### config.mk
export PLATFORM = asap7
export DESIGN_NAME = fifo_wr_arbiter
export DESIGN_NICKNAME = d
export VERILOG_FILES = /design/src/rtl/fifo_wr_arbiter.sv
export SDC_FILE = /design/constraint.sdc
export NUM_CORES = 1
export LEC_CHECK = 0
export ABC_AREA = 1
export BUFFER_PORTS_ARGS = -buffer_cell BUFx2_ASAP7_75t_R
export CELL_PAD_IN_SITES_DETAIL_PLACEMENT = 1
export CELL_PAD_IN_SITES_GLOBAL_PLACEMENT = 1
export CORE_UTILIZATION = 29
export CORNER = BC
export CTS_CLUSTER_SIZE = 16
export DETAILED_ROUTE_END_ITERATION = 12
export GPL_TIMING_DRIVEN = 1
export PLACE_DENSITY_LB_ADDON = 0.1
export SLEW_MARGIN = 40
export SYNTH_ARGS = -nofsm -noshare
export SYNTH_HDL_FRONTEND = slang
export SYNTH_SLANG_ARGS = --single-unit
### constraint.sdc
# times in ps, capacitances in fF
create_clock -name clk -period 170 [get_ports clk]
set_input_delay 8.5 -clock clk [delete_from_list [all_inputs] [get_ports clk]]
set_output_delay 8.5 -clock clk [all_outputs]
set_load 5 [all_outputs]
### src/rtl/fifo_wr_arbiter.sv
// rtl/fifo_wr_arbiter.sv - round-robin write-port arbiter in front of a sync FIFO
//
// Shares one FIFO write port between NUM_REQ valid/ready producers. One
// producer owns the port at a time for up to MAX_BURST beats; one idle
// cycle always separates consecutive grants.
//
// Optional build macro: FIFO_ARB_STAT_EN adds per-requester beat counters.
//
// Ports:
//   clk        clock, rising edge
//   rstn       asynchronous active-low reset
//   req_valid  per-requester data valid
//   req_data   flattened data, requester i at [i*DATA_WIDTH +: DATA_WIDTH]
//   req_ready  per-requester accept (one-hot or zero)
//   fifo_ful   FIFO full flag
//   fifo_wr    FIFO write strobe
//   fifo_din   FIFO write data
//   grant_vld  high while a requester owns the port
//   grant_id   index of current owner
//   stat_clr   (FIFO_ARB_STAT_EN) synchronous clear of all counters
//   stat_cnt   (FIFO_ARB_STAT_EN) 16-bit saturating beat count per requester

`timescale 1ns/1ps

module fifo_wr_arbiter #(
    parameter int NUM_REQ    = 4,
    parameter int DATA_WIDTH = 16,
    parameter int MAX_BURST  = 4,
    parameter int BURST_BIT  = 3,
    parameter int ID_BIT     = 2
) (
    input  logic                          clk,
    input  logic                          rstn,
    input  logic [NUM_REQ-1:0]            req_valid,
    input  logic [NUM_REQ*DATA_WIDTH-1:0] req_data,
    output logic [NUM_REQ-1:0]            req_ready,
    input  logic                          fifo_ful,
    output logic                          fifo_wr,
    output logic [DATA_WIDTH-1:0]         fifo_din,
    output logic                          grant_vld,
    output logic [ID_BIT-1:0]             grant_id
`ifdef FIFO_ARB_STAT_EN
    ,
    input  logic                          stat_clr,
    output logic [NUM_REQ*16-1:0]         stat_cnt
`endif
);

    localparam logic [BURST_BIT-1:0] LAST_BEAT = BURST_BIT'(MAX_BURST - 1);

    typedef enum logic {
        IDLE = 1'b0,
        BUSY = 1'b1
    } state_t;

    state_t                state;
    logic [ID_BIT-1:0]     owner;
    logic [ID_BIT-1:0]     rr_ptr;
    logic [BURST_BIT-1:0]  burst_cnt;

    logic                  pick_found;
    logic [ID_BIT-1:0]     pick_id;
    logic [ID_BIT-1:0]     owner_next;
    logic                  owner_valid;
    logic                  busy;

    // Cyclic search starting at rr_ptr. Iterating from the far end toward
    // rr_ptr lets the closest valid requester overwrite the pick last.
    always_comb begin
        int idx;
        idx        = 0;
        pick_found = 1'b0;
        pick_id    = '0;
        for (int k = NUM_REQ - 1; k >= 0; k--) begin
            idx = int'(rr_ptr) + k;
            if (idx >= NUM_REQ) begin
                idx = idx - NUM_REQ;
            end
            if (req_valid[idx]) begin
                pick_found = 1'b1;
                pick_id    = ID_BIT'(idx);
            end
        end
    end

    assign owner_next  = (owner == ID_BIT'(NUM_REQ - 1)) ? '0 : owner + 1'b1;
    assign owner_valid = req_valid[owner];
    assign busy        = (state == BUSY);

    // Port-side outputs are combinational on registered state so fifo_ful
    // stalls the very beat it coincides with.
    assign fifo_wr   = busy & owner_valid & ~fifo_ful;
    assign req_ready = (busy & ~fifo_ful) ? (NUM_REQ'(1) << owner) : '0;
    assign fifo_din  = busy ? req_data[int'(owner)*DATA_WIDTH +: DATA_WIDTH] : '0;
    assign grant_vld = busy;
    assign grant_id  = busy ? owner : '0;

    always_ff @(posedge clk or negedge rstn) begin
        if (!rstn) begin
            state     <= IDLE;
            owner     <= '0;
            rr_ptr    <= '0;
            burst_cnt <= '0;
        end else begin
            case (state)
                IDLE: begin
                    if (pick_found) begin
                        owner     <= pick_id;
                        burst_cnt <= '0;
                        state     <= BUSY;
                    end
                end
                BUSY: begin
                    // An owner that drops valid releases even while stalled.
                    if (!owner_valid) begin
                        state  <= IDLE;
                        rr_ptr <= owner_next;
                    end else if (fifo_wr) begin
                        if (burst_cnt == LAST_BEAT) begin
                            state     <= IDLE;
                            rr_ptr    <= owner_next;
                            burst_cnt <= '0;
                        end else begin
                            burst_cnt <= burst_cnt + 1'b1;
                        end
                    end
                end
                default: begin
                    state <= IDLE;
                end
            endcase
        end
    end

`ifdef FIFO_ARB_STAT_EN
    always_ff @(posedge clk or negedge rstn) begin
        if (!rstn) begin
            stat_cnt <= '0;
        end else begin
            for (int r = 0; r < NUM_REQ; r++) begin
                if (stat_clr) begin
                    stat_cnt[r*16 +: 16] <= 16'h0000;
                end else if (fifo_wr && (owner == ID_BIT'(r)) &&
                             (stat_cnt[r*16 +: 16] != 16'hFFFF)) begin
                    stat_cnt[r*16 +: 16] <= stat_cnt[r*16 +: 16] + 16'h0001;
                end
            end
        end
    end
`endif

endmodule

# After elaboration in Yosys (flattened, before gate mapping)
# Index checks and enable logic that the tools add are counted.
[op_classes] addsub=9 order_cmp=9 n_eq_ne=7 shifts=2 n_mux=43 n_bitwise=5 reduce_logical=3
[op_table] operator="$lt 32x4->1 const B" n=4
[op_table] operator="$mux 32" n=4
[op_table] operator="$shiftx 64x7->16" n=1
[op_table] operator="$mux 2" n=9
[op_table] operator="$mux 1" n=17
[op_table] operator="$mux 16" n=1
[op_table] operator="$mux 3" n=4
[op_table] operator="$sub 3x3->4 const B" n=3
[op_table] operator="$bmux 1 s2" n=5
[op_table] operator="$ge 3x3->1 const B" n=3
[op_table] operator="$add 2x2->3 const B" n=2
[op_table] operator="$ne 2x2->1 const B" n=3
[op_table] operator="$pmux 3 s2" n=1
[op_table] operator="$reduce_and 3->1" n=2
[op_table] operator="$mux 4" n=1
[op_table] operator="$ne 2x1->1 const B" n=2
[op_table] operator="$shl 1x2->4 const A" n=1
[op_table] operator="$sub 2x3->4 const B" n=1
[op_table] operator="$add 2x1->3 const B" n=1
[op_table] operator="$add 3x1->3 const B" n=1
[op_table] operator="$and 1x1->1" n=3
[op_table] operator="$eq 3x2->1 const B" n=1
[op_table] operator="$ge 2x3->1 const B" n=1
[op_table] operator="$lt 2x3->1 const B" n=1
[op_table] operator="other kinds (5)" n=6
[totals] register_bits=8 in_bits=71 output_inout_bits=24 word_cells=82

# Depth between registers and ports, before layout
# Gate-level depths: netlist (run 1).
[logic_depth] word_depth=12 depth_mapped=10

# Worst setup path before layout (run 1)
# OpenSTA, ideal clock, no wires.
[synth_timing] kind="reg-to-reg" from="register owner[1]" to="register burst_cnt[1]" arrival_time_ps=158.4 required_ps=154.6 path_slack_ps=-3.8 stages_incl_launch_ff=8 path_buffers=0 synth_period_minus_slack_ps=173.8 cell_sequence="DFFASRHQNx1 -> INVx2 -> NOR2x2 -> AOI22x1 -> NAND2x1 -> NAND2x2 -> NAND2x2 -> OAI21x1"
[synth_via] elab_chain_cells=6
[synth_lines] item="from (decl)" line_no="57" rtl="logic [ID_BIT-1:0] owner;"
[synth_lines] item="from (signal assigned)" line_no="108" rtl="owner <= pick_id;"
[synth_lines] item="$bmux 1 s2 (*)" line_no="87" rtl="assign owner_valid = req_valid[owner];"
[synth_lines] item="$mux 1 (implied by the code) (*)" line_no="87"
[synth_lines] item="$and 1x1->1 (2 in a row)" line_no="92" rtl="assign fifo_wr = busy & owner_valid & ~fifo_ful;"
[synth_lines] item="$ne 2x2->1 (no source line)"
[synth_lines] item="$reduce_and 3->1 (no source line) (*)"
[synth_lines] item="to (signal assigned)" line_no="124" rtl="burst_cnt <= burst_cnt + 1'b1;"
[synth_lines] item="to (decl)" line_no="59" rtl="logic [BURST_BIT-1:0] burst_cnt;"
# Every way passes the cells marked *; elsewhere a longest branch is shown, timed or not. The select of a mux whose other input is x is not followed.
# A chain may end at the register's enable or synchronous reset.

# Worst setup path after layout (run 1)
[layout_timing] from="register owner[1]" to="output port fifo_din[10]"
[layout_via] elab_chain_cells=2
[layout_lines] item="$shiftx 64x7->16" line_no="94" rtl="assign fifo_din = busy ? req_data[int'(owner)*DATA_WIDTH +: DATA_WIDTH] : '0;"
[layout_lines] item="$mux 16" line_no="94"
[layout_lines] item="to (decl)" line_no="39" rtl="output logic [DATA_WIDTH-1:0] fifo_din,"
# No other way between the ends.

==> flow_metrics.py, run 1 <==
metrics = {
    "timing": {
        "final_hold_viol_count": 0,
        "finalMaxSlewViolations": 0,
        "min_period_over_period": 1.13,
        "finClkSkew_ps": 2.00,
        "rsz0062_at_grt": "yes",
        "worst_margin_slew_ps": 47.6,
        "timing.fmax_ghz": 5.18,
        "worst_slew_margin_rel": 0.851,
        "layout_setup_ws_ps": -22.9,
        "setup_viol_count_final": 22,
        "final_critical_path_time_including_i_o_delays_and_setup_ps": 193,
    },
    "global_route": {
        "global_route_wire_length_before_repair_um": 944,
        "maximum_number_of_pins_on_one_net_before_global_route_repair": 19,
        "grt.overflow.total": 0,
        "via_count_of_the_first_global_routing_pass": 1987,
        "grt_use_total": 0.0729,
    },
    "floorplanning": {
        "initial_core_utilization": 0.301,
        "die_height_um": 10.1,
        "floorplan.io_pins": 95,
        "coreArea_um2": 62.6,
        "die_x_um": 10.1,
        "die_area_um2": 101,
        "row_count": 29,
    },
    "setup_path": {
        "slowest_stage": "DFFASRHQNx1_ASAP7_75t_R",
        "critical_path.max_fanout": 9,
        "cp_cell_sequence": "BUFx6f > AND2x4 > BUFx6f > AO22x1 > OA21x2 > BUFx6f",
        "cpLargestDelayFamily": "flip-flops",
        "timing.critical_path.to_type": "primary output",
        "worstPathArrival_ps": 184,
        "crit_buf_inv": 3,
        "cp_data_required_time_ps": 162,
        "slowest_delay_ps": 50,
        "cpMostUsedCell": "BUFx6f_ASAP7_75t_R",
        "element_type_at_the_critical_path_start": "flop",
        "criticalPathCategory": "reg2out",
    },
    "routing": {
        "antenna_violating_nets_post_route": 0,
        "via_count": 2014,
        "post_detailed_route_via_to_cell_ratio": 5.84,
        "drcViolationCount": 0,
        "detail_route.iter0.violations": 23,
        "route.detailed.wl_per_inst_um": 1.85,
        "wl_m3_um": 273,
        "m4_length_um": 63,
        "finalWirelength_um": 638,
        "dr.pass1.iters": 3,
        "m2Wirelength_um": 231,
    },
    "run_status": {
        "status": "finished with violations",
        "violated_checks": "negative setup slack",
    },
    "power": {
        "power-per-cell-area_nw_per_um2": 60200,
        "vdd_ir_drop_max_mv": 9.58,
        "cellLeakagePower_nw": 20.5,
        "power.total_mw": 1.98,
    },
    "clock_network": {
        "cts_tree": "done",
        "cts.sinks": 8,
        "cts.clk_slew.worst_paths_ps": 12,
        "htree_levels": 1,
        "worstSkewPairLatency_ps": 28,
        "cts_root_buf": "BUFx2_ASAP7_75t_R",
        "cts_inserted_buffers": 3,
        "ctsLongestPathBuffers": 2,
    },
    "cells_and_area": {
        "filler_cell_count": 475,
        "layout_common_cells": "BUFx2_ASAP7_75t_R (79), BUFx6f_ASAP7_75t_R (32), AO22x1_ASAP7_75t_R (24)",
        "design_area_um2": 32.9,
        "insertedDiodeCount": 0,
        "final_net_count": 360,
        "register_area_um2": 3.03,
        "most_frequent_standard_cell_in_the_layout_excluding_fill_and_tap_cells": "BUFx2_ASAP7_75t_R",
        "multiInputGateArea_um2": 14.3,
        "drive_above_1_share": 0.679,
        "area_delta_synth_final_pct": 74.6,
    },
    "placement": {
        "place.detailed.hpwl_um": 499,
        "gp_congestion": 0.518,
        "post_dp_cell_area_um2": 28.7,
        "place.port_buffers": 94,
    },
    "flow_run": {
        "maxCapViolCount": 0,
    },
    "synth": {
        "synth-main-ff-cell": "DFFASRHQNx1_ASAP7_75t_R",
        "yosys.area.top_type": "AO22x1_ASAP7_75t_R",
        "ys_async_sr_fraction": 1.00,
        "total_number_of_yosys_warnings": 1,
        "post_synthesis_sequential_area_ratio": 0.161,
        "synthesis.area_per_instance_um2": 0.122,
        "netlist_top_cells_area": "AO22x1_ASAP7_75t_R (22%), DFFASRHQNx1_ASAP7_75t_R (16%), OA21x2_ASAP7_75t_R (11%)",
        "synth.ff_latch_count": 8,
        "synth.cell_area_um2": 18.9,
        "netlist_instances": 155,
        "synth_largest_type_area_fraction": 0.223,
        "synth.distinct_cells": 26,
    },
    "min_path": {
        "min-delay-path-class": "in2async",
    },
}
-- per-layer routing --
| layer | vias up | part of all wire | track usage |
|---|---|---|---|
| M7 | - | 0 | 0 |
| M2 | 1019 | 0.36 | 0.150 |
| M1 | 805 | - | - |
| M4 | 62 | 0.099 | 0.0292 |
| M3 | 128 | 0.43 | 0.139 |
| M5 | 0 | 0.11 | 0.0385 |
| M6 | 0 | 0 | 0 |
-- registers in the layout, indices dropped and copies added, names as in the netlist --
register,cells
rr_ptr,2
burst_cnt,3
grant_vld,1
owner,2
-- where the power goes --
| part | leakage (nW) | internal [mW] | total, mW | switching, mW |
|---|---|---|---|---|
| logic | 19.4 | 0.920 | 1.79 | 0.869 |
| clock network | 0.130 | 0.0237 | 0.0484 | 0.0247 |
| registers | 0.906 | 0.115 | 0.144 | 0.0288 |
| total | 20.5 | 1.06 | 1.98 | 0.923 |
-- cells in the mapped netlist (2+ instances only) --
cell type / n
AND2x2_ASAP7_75t_R: 7
AO21x1_ASAP7_75t_R: 6
AO22x1_ASAP7_75t_R: 32
AOI21x1_ASAP7_75t_R: 4
AOI22x1_ASAP7_75t_R: 2
BUFx2_ASAP7_75t_R: 6
DFFASRHQNx1_ASAP7_75t_R: 8
INVx1_ASAP7_75t_R: 11
INVx2_ASAP7_75t_R: 3
NAND2x1_ASAP7_75t_R: 15
NAND2x2_ASAP7_75t_R: 11
NAND3x1_ASAP7_75t_R: 3
NOR2x1_ASAP7_75t_R: 8
NOR2x2_ASAP7_75t_R: 3
OA21x2_ASAP7_75t_R: 20
OAI21x1_ASAP7_75t_R: 6
-- metrics by stage --
stage | utilization | TNS, ps | hold WS (ps) | std cells | worst slack [ps]
2_1_floorplan | - | -10.2 | -8.40 | 162 | -3.42
3_3_place_gp | 0.458 | 0 | 13.5 | 322 | 1.82
3_5_place_dp | 0.458 | 0 | 13.5 | 322 | 2.28
4_1_cts | 0.498 | -360 | 1.36 | 334 | -20.2
5_1_grt | 0.526 | -508 | 1.86 | 345 | -26.6
6_report | 0.526 | -416 | 0.845 | 345 | -22.9
-- what timing repair did --
| item | CTS | global route |
|---|---|---|
| endpoints found under the setup margin | 23 | 28 |
| setup buffers | 6 | 7 |
| resized for setup | 60 | 28 |
| hold buffers | 2 | 0 |
| pin swaps | 7 | 11 |
| gates cloned | 1 | 4 |
| hold endpoints to repair | 8 | 0 |
-- path summary, 6_finish.rpt --
check | from | end | slack (ps) | cells past startpoint
max in group asynchronous | rstn | owner[0]$_DFFE_PN0P_ | 157 | 3
worst max register to register | owner[1]$_DFFE_PN0P_ | burst_cnt[1]$_DFFE_PN0P_ | -16 | 9
min in group clk | req_valid[0] | owner[1]$_DFFE_PN0P_ | 23 | 5
worst min register to register | burst_cnt[2]$_DFFE_PN0P_ | burst_cnt[2]$_DFFE_PN0P_ | 42 | 1
worst max-delay path | owner[1]$_DFFE_PN0P_ | fifo_din[10] | -23 | 6
worst min-delay path | rstn | grant_vld$_DFF_PN0_ | 0.8 | 3
-- cell type report --
cell class                      count  share of cell area
Tie cell                            8              0.0106
Tap cell                           58              0.0514
Sequential cell                     8              0.0922
Inverter                           16              0.0275
Multi-Input combinational cell    121               0.435
Timing Repair Buffer              131               0.377
Clock buffer                        3             0.00665
-- kinds of logic (layout without fill, tap and decap cells) --
kind of cell | after synthesis | after routing | share of synthesized area
compound gates | 72 | 72 | 0.451
xor+xnor | 1 | 1 | 0.00851
buf+inv | 25 | 150 | 0.0967
flops | 8 | 8 | 0.161
other cells | 1 | 8 | 0.00232
simple gates | 48 | 48 | 0.281
-- worst reg2reg max path, delay by kind of cell (launching register included) --
kind	cells	stage delay (ps)
and+or+nand+nor	5	65
DFF	1	50
buffers and inverters	2	36
AOI/OAI and AO/OA	2	21
Note: power is estimated with default switching activity, not from simulation.
==> run 2: changes to the inputs <==
--- a/config.mk
+++ b/config.mk
@@ -5,11 +5,11 @@
 export SDC_FILE = /design/constraint.sdc
 export NUM_CORES = 1
 export LEC_CHECK = 0
-export ABC_AREA = 1
 export BUFFER_PORTS_ARGS = -buffer_cell BUFx2_ASAP7_75t_R
 export CELL_PAD_IN_SITES_DETAIL_PLACEMENT = 1
 export CELL_PAD_IN_SITES_GLOBAL_PLACEMENT = 1
-export CORE_UTILIZATION = 29
+export CORE_ASPECT_RATIO = 0.75
+export CORE_UTILIZATION = 28
 export CORNER = BC
 export CTS_CLUSTER_SIZE = 16
 export DETAILED_ROUTE_END_ITERATION = 12
==> run 2 against run 1 <==
The run still ends with negative setup slack unresolved. Synthesized area decreased by 1.6%. Critical path depth is 1 higher. Cell area down 3.9%. Synthesized cell count rose by 17%. Core utilization fell by 2.4 points. Count of clock-buffer cells in the layout is the same. Sequential share of layout area rose by 0.37 points. Global-route usage increased by 0.39 points. Clock skew is 0.75 ps lower. Routed wire length increased by 3.6%. Largest power group unchanged. Highest routed layer unchanged.
==> flow_metrics.py, run 2 <==
metrics = {
    "synth": {
        "post_synthesis_sequential_area_ratio": 0.164,
        "total_number_of_yosys_warnings": 1,
        "ys_async_sr_fraction": 1.00,
        "synth-main-ff-cell": "DFFASRHQNx1_ASAP7_75t_R",
        "netlist_top_cells_area": "AO21x1_ASAP7_75t_R (19%), DFFASRHQNx1_ASAP7_75t_R (16%), AND2x2_ASAP7_75t_R (15%)",
        "synth.ff_latch_count": 8,
        "yosys.area.top_type": "AO21x1_ASAP7_75t_R",
        "synth_most_common_cell": "AO21x1_ASAP7_75t_R",
        "synth_largest_type_area_fraction": 0.189,
        "synthesis.area_per_instance_um2": 0.102,
        "netlist_instances": 181,
        "synth.cell_area_um2": 18.5,
        "ys_top_cells_by_count": "AO21x1_ASAP7_75t_R (40), AND2x2_ASAP7_75t_R (32), OA211x2_ASAP7_75t_R (18)",
        "synth.distinct_cells": 24,
    },
    "setup_path": {
        "worstRegToRegCells": 9,
        "cpMostUsedCell": "BUFx6f_ASAP7_75t_R",
        "timing.critical_path.to_type": "primary output",
        "cp_data_required_time_ps": 162,
        "worstReg2RegEnd": "rr_ptr[1]$_DFFE_PN0P_",
        "slowest_stage": "DFFASRHQNx1_ASAP7_75t_R",
        "ff2ff_setup_slack_ps": -30,
        "element_type_at_the_critical_path_start": "flop",
        "reg2reg_from": "owner[1]$_DFFE_PN0P_",
        "critical_path.max_fanout": 7,
        "worstPathArrival_ps": 199,
        "crit_buf_inv": 3,
        "criticalPathCategory": "reg2out",
        "cp_cell_sequence": "BUFx3 > BUFx6f > AND2x2 > AO21x1 > OR2x2 > OA211x2 > BUFx6f",
        "slowest_delay_ps": 46,
        "cpLargestDelayFamily": "buffers and inverters",
    },
    "min_path": {
        "min-delay-path-class": "in2async",
    },
    "clock_network": {
        "cts.clk_slew.worst_paths_ps": 11,
        "cts_inserted_buffers": 3,
        "htree_levels": 1,
        "worstSkewPairLatency_ps": 28,
        "ctsLongestPathBuffers": 2,
        "cts.sinks": 8,
        "cts_root_buf": "BUFx2_ASAP7_75t_R",
        "cts_tree": "done",
    },
    "power": {
        "vdd_ir_drop_max_mv": 12.6,
        "power.total_mw": 1.86,
        "sequentialPowerShare": 0.079,
        "power.share.combinational": 0.896,
        "power.clock.fraction": 0.025,
        "p_sw_frac": 0.424,
        "cellLeakagePower_nw": 21.0,
        "power-per-cell-area_nw_per_um2": 58700,
        "power.net_switching_mw": 0.787,
        "internal-power_mw": 1.07,
    },
    "cells_and_area": {
        "most_frequent_standard_cell_in_the_layout_excluding_fill_and_tap_cells": "BUFx2_ASAP7_75t_R",
        "layout_common_cells": "BUFx2_ASAP7_75t_R (81), AO21x1_ASAP7_75t_R (40), AND2x2_ASAP7_75t_R (30)",
        "layout_top_registers": "burst_cnt: 3 flops, owner: 2 flops, rr_ptr: 2 flops",
        "drive_above_1_share": 0.685,
        "largest_register_ff_count": 3,
        "regMostFlops": "burst_cnt",
        "insertedDiodeCount": 0,
        "final_net_count": 381,
        "area_delta_synth_final_pct": 70.6,
    },
    "routing": {
        "dr.pass1.iters": 2,
        "route.detailed.wl_per_inst_um": 1.85,
        "finalWirelength_um": 661,
        "via_count": 2137,
        "post_detailed_route_via_to_cell_ratio": 5.97,
        "detail_route.iter0.violations": 30,
        "antenna_violating_nets_post_route": 0,
        "drcViolationCount": 0,
    },
    "run_status": {
        "violated_checks": "negative setup slack",
        "status": "finished with violations",
    },
    "timing": {
        "timing.fmax_ghz": 4.82,
        "final_critical_path_time_including_i_o_delays_and_setup_ps": 207,
        "finalMaxSlewViolations": 0,
        "rsz0062_at_grt": "yes",
        "worst_slew_margin_rel": 0.846,
        "setup_viol_count_final": 25,
        "worst_margin_slew_ps": 49.4,
        "finClkSkew_ps": 1.26,
        "min_period_over_period": 1.22,
        "fin_tns_setup_ps": -746,
        "final_hold_viol_count": 0,
        "layout_setup_ws_ps": -37.5,
    },
    "global_route": {
        "grt.overflow.total": 0,
        "global_route_wire_length_before_repair_um": 996,
        "grt_use_total": 0.0769,
        "via_count_of_the_first_global_routing_pass": 2097,
        "maximum_number_of_pins_on_one_net_before_global_route_repair": 19,
    },
    "placement": {
        "place.port_buffers": 94,
        "place.detailed.hpwl_um": 518,
        "gp_congestion": 0.555,
    },
    "floorplanning": {
        "row_count": 25,
        "die_height_um": 9.05,
        "coreArea_um2": 63.1,
        "floorplan.io_pins": 95,
        "die_area_um2": 103,
        "initial_core_utilization": 0.294,
        "die_x_um": 11.4,
    },
    "flow_run": {
        "maxCapViolCount": 0,
    },
}
==> run 2: cell families after synthesis <==
group | count (synthesis) | share of synthesized area
and+or+nand+nor | 74 | 0.352
AOI/OAI and AO/OA | 70 | 0.388
buffers and inverters | 27 | 0.0849
DFF | 8 | 0.164
xor gates and xnor gates | 1 | 0.00865
other | 1 | 0.00236
==> run 2: area by class of cell <==
type / instances / area, µm²
fill: 515 / 31.4
tap: 50 / 1.46
sequential: 8 / 3.03
inverter: 15 / 0.700
clock buffer: 3 / 0.219
timing repair buffer: 129 / 11.8
multi-input combinational: 145 / 14.1
tie: 8 / 0.350
==> run 2: repair_timing <==
action / in CTS / in global routing
cloned: 1 / 0
endpoints found under the setup margin: 24 / 26
setup buffers: 14 / 1
resized for setup: 72 / 4
hold endpoints to repair: 8 / 0
hold buffers: 3 / 0
pin swaps: 8 / 8
==> run 2: power by group through the flow <==
| stage | logic (mW) | registers [mW] | clock network [mW] |
|---|---|---|---|
| 2_1_floorplan | 1.01 | 0.150 | 0 |
| 3_3_place_gp | 1.33 | 0.149 | 0 |
| 3_5_place_dp | 1.33 | 0.149 | 0 |
| 4_1_cts | 1.65 | 0.146 | 0.0485 |
| 5_1_grt | 1.72 | 0.149 | 0.0499 |
| 6_report | 1.66 | 0.147 | 0.0470 |
==> run 2: worst max path at each step <==
stage	endpoint	cells past startpoint	slack, ps	start
2_1_floorplan	burst_cnt[0]$_DFFE_PN0P_	5	-14	owner[1]$_DFFE_PN0P_
3_3_place_gp	fifo_din[9]	6	-7	owner[1]$_DFFE_PN0P_
3_5_place_dp	fifo_din[9]	6	-8	owner[1]$_DFFE_PN0P_
4_1_cts	fifo_din[2]	7	-37	owner[1]$_DFFE_PN0P_
5_1_grt	fifo_din[2]	7	-42	owner[1]$_DFFE_PN0P_
6_report	fifo_din[10]	7	-37	owner[1]$_DFFE_PN0P_
==> run 2: tightest hold or removal path: stages <==
cell and delay (ps):
BUFx2_ASAP7_75t_R 10, BUFx2_ASAP7_75t_R 12, BUFx2_ASAP7_75t_R 11, BUFx2_ASAP7_75t_R 20
==> run 2: routing by layer <==
| metal | up-vias | GRT usage | routed length [µm] | part of all wire |
|---|---|---|---|---|
| M3 | 130 | 0.138 | 267 | 0.40 |
| M6 | 0 | 0 | 0 | 0 |
| M4 | 55 | 0.0308 | 90 | 0.14 |
| M7 | - | 0 | 0 | 0 |
| M2 | 1080 | 0.174 | 255 | 0.39 |
| M1 | 872 | - | - | - |
| M5 | 0 | 0.0327 | 47 | 0.071 |
==> run 2: per-stage QoR <==
step	util	worst slack (ps)	hold WS (ps)	area [µm²]	instances
global placement	0.441	-6.79	13.4	27.8	336
detailed placement	0.441	-7.72	13.5	27.8	336
global route	0.502	-42.3	12.7	31.6	358
floorplan	-	-13.8	-8.40	18.9	188
finish	0.502	-37.5	11.8	31.6	358
CTS	0.498	-37.2	10.9	31.4	357
==> run 3: changes to the inputs <==
--- a/config.mk
+++ b/config.mk
@@ -15,7 +15,9 @@
 export DETAILED_ROUTE_END_ITERATION = 12
 export GPL_TIMING_DRIVEN = 1
 export PLACE_DENSITY_LB_ADDON = 0.1
+export RECOVER_POWER = 50
 export SLEW_MARGIN = 40
 export SYNTH_ARGS = -nofsm -noshare
 export SYNTH_HDL_FRONTEND = slang
 export SYNTH_SLANG_ARGS = --single-unit
+export TNS_END_PERCENT = 50
==> run 3 against run 2 <==
The flow still finishes with violations (negative setup slack). Combinational power about the same. Routed wire length decreased by 0.91%. Total power decreased by 0.82%. Worst setup slack lost 0.23 ps. Flip-flop and latch count stayed put. Core utilization fell by 0.37 points. Clock power up 1%. Fmax is 0.11% lower. Critical path depth is the same. Cell area shrank 0.74%. Register-to-register slack worse by 2 ps.
==> flow_metrics.py, run 3 (synthesized netlist as in run 2, its figures left out) <==
metrics = {
    "run_status": {
        "status": "finished with violations",
        "violated_checks": "negative setup slack",
    },
    "setup_path": {
        "cp_cell_sequence": "BUFx3 > BUFx6f > NAND2x1 > OA211x2 > OR4x1 > INVx2 > BUFx6f",
        "worstPathArrival_ps": 199,
        "criticalPathCategory": "reg2out",
        "cp_data_required_time_ps": 162,
        "slowest_stage": "DFFASRHQNx1_ASAP7_75t_R",
        "critical_path.max_fanout": 5,
        "crit_buf_inv": 4,
        "cpLargestDelayFamily": "buffers and inverters",
        "slowest_delay_ps": 45,
        "cpMostUsedCell": "BUFx6f_ASAP7_75t_R",
        "element_type_at_the_critical_path_start": "flop",
        "timing.critical_path.to_type": "primary output",
    },
    "routing": {
        "detail_route.iter0.violations": 27,
        "via_count": 2143,
        "finalWirelength_um": 655,
        "post_detailed_route_via_to_cell_ratio": 6.00,
        "drcViolationCount": 0,
        "dr.pass1.iters": 4,
        "route.detailed.wl_per_inst_um": 1.83,
        "antenna_violating_nets_post_route": 0,
    },
    "global_route": {
        "maximum_number_of_pins_on_one_net_before_global_route_repair": 19,
        "grt.overflow.total": 0,
        "global_route_wire_length_before_repair_um": 988,
        "via_count_of_the_first_global_routing_pass": 2090,
        "grt_use_total": 0.0759,
    },
    "clock_network": {
        "cts.sinks": 8,
        "cts_root_buf": "BUFx2_ASAP7_75t_R",
        "worstSkewPairLatency_ps": 28,
        "cts.clk_slew.worst_paths_ps": 12,
        "cts_inserted_buffers": 3,
        "ctsLongestPathBuffers": 2,
        "htree_levels": 1,
        "cts_tree": "done",
    },
    "placement": {
        "place_worst_setup_slack_ps": -9.57,
        "gp_congestion": 0.534,
        "place.detailed.hpwl_um": 502,
        "place.port_buffers": 94,
    },
    "floorplanning": {
        "initial_core_utilization": 0.294,
        "floorplan.io_pins": 95,
        "coreArea_um2": 63.1,
        "die_area_um2": 103,
        "row_count": 25,
        "die_height_um": 9.05,
        "die_x_um": 11.4,
    },
    "power": {
        "power.share.combinational": 0.894,
        "vdd_ir_drop_max_mv": 12.8,
        "power.total_mw": 1.84,
        "cellLeakagePower_nw": 20.7,
        "power.clock.fraction": 0.026,
        "sequentialPowerShare": 0.080,
        "p_sw_frac": 0.425,
        "power.net_switching_mw": 0.782,
        "internal-power_mw": 1.06,
        "power-per-cell-area_nw_per_um2": 58600,
    },
    "cells_and_area": {
        "layout_top_registers": "burst_cnt: 3 flops, owner: 2 flops, rr_ptr: 2 flops",
        "drive_above_1_share": 0.684,
        "filler_cell_count": 511,
        "regMostFlops": "burst_cnt",
        "final_util": 0.498,
        "insertedDiodeCount": 0,
        "largest_register_ff_count": 3,
        "layout_common_cells": "BUFx2_ASAP7_75t_R (77), AO21x1_ASAP7_75t_R (40), AND2x2_ASAP7_75t_R (30)",
        "final_net_count": 380,
        "area_delta_synth_final_pct": 69.3,
        "most_frequent_standard_cell_in_the_layout_excluding_fill_and_tap_cells": "BUFx2_ASAP7_75t_R",
    },
    "timing": {
        "final_hold_viol_count": 0,
        "final_critical_path_time_including_i_o_delays_and_setup_ps": 208,
        "min_period_over_period": 1.22,
        "timing.fmax_ghz": 4.81,
        "worst_margin_slew_ps": 48.1,
        "finalMaxSlewViolations": 0,
        "worst_slew_margin_rel": 0.850,
        "setup_viol_count_final": 28,
        "finClkSkew_ps": 1.38,
        "layout_setup_ws_ps": -37.7,
        "rsz0062_at_grt": "yes",
    },
    "flow_run": {
        "maxCapViolCount": 0,
    },
    "min_path": {
        "min-delay-path-class": "in2async",
    },
}
## run 3: cell types whose count changed in the layout (fill, tap and decap cells not counted)
cell,previous run,this run
BUFx2_ASAP7_75t_R,81,77
BUFx3_ASAP7_75t_R,22,29
BUFx4f_ASAP7_75t_R,1,0
BUFx6f_ASAP7_75t_R,28,25
## run 3: path summary, 6_finish.rpt
path / slack (ps) / startpoint / cells after the start / endpoint
setup / recovery: -38 / owner[1]$_DFFE_PN0P_ / 7 / fifo_wr
hold / removal: 0.9 / rstn / 3 / burst_cnt[2]$_DFFE_PN0P_
setup reg to reg: -32 / owner[1]$_DFFE_PN0P_ / 9 / rr_ptr[1]$_DFFE_PN0P_
hold reg to reg: 37 / burst_cnt[2]$_DFFE_PN0P_ / 1 / burst_cnt[2]$_DFFE_PN0P_
max in group asynchronous: 157 / rstn / 3 / owner[1]$_DFFE_PN0P_
min in group clk: 17 / req_valid[3] / 4 / owner[1]$_DFFE_PN0P_
## run 3: layout make-up
type	count	area [µm²]	area share
repair buffers	128	11.6	0.369
flip-flops and latches	8	3.03	0.0966
multi-input cells	145	14.1	0.448
clock buffers	3	0.219	0.00696
inverters	15	0.700	0.0223
tie cells	8	0.350	0.0111
well taps	50	1.46	0.0464
## run 3: tightest hold or removal path: stages
cell and delay, ps:
BUFx2_ASAP7_75t_R 10, BUFx2_ASAP7_75t_R 11, BUFx2_ASAP7_75t_R 21
## run 3: what timing repair did
action,4_1_cts,5_1_grt
endpoints found under the hold margin,8,0
hold buffers,2,0
setup buffers,12,3
pin swaps,12,7
cloned,0,2
endpoints found under the setup margin,22,28
resized for setup,66,5
## run 3: power groups by stage
stage | logic, mW | clock network [mW] | registers, mW
after floorplan | 1.01 | 0 | 0.150
after global placement | 1.31 | 0 | 0.150
after detailed placement | 1.32 | 0 | 0.151
after CTS | 1.62 | 0.0485 | 0.148
after global routing | 1.71 | 0.0516 | 0.151
final | 1.65 | 0.0476 | 0.148
## run 3: routing by layer
metal | vias to the layer above | wire length, µm | GRT usage
M1 | 870 | - | -
M2 | 1080 | 264 | 0.183
M3 | 141 | 257 | 0.128
M4 | 52 | 86 | 0.0324
M5 | 0 | 47 | 0.0281
M6 | 0 | 0 | 0
M7 | - | 0 | 0
## run 3: per-stage QoR
step | cell area [µm²] | TNS (ps) | hold slack, ps | instances
floorplan | 18.9 | -99.9 | -8.40 | 188
global placement | 27.7 | -142 | 13.4 | 335
detailed placement | 27.7 | -176 | 13.4 | 335
CTS | 30.8 | -749 | 0.267 | 352
global route | 31.4 | -957 | 1.02 | 357
finish | 31.4 | -781 | 0.886 | 357
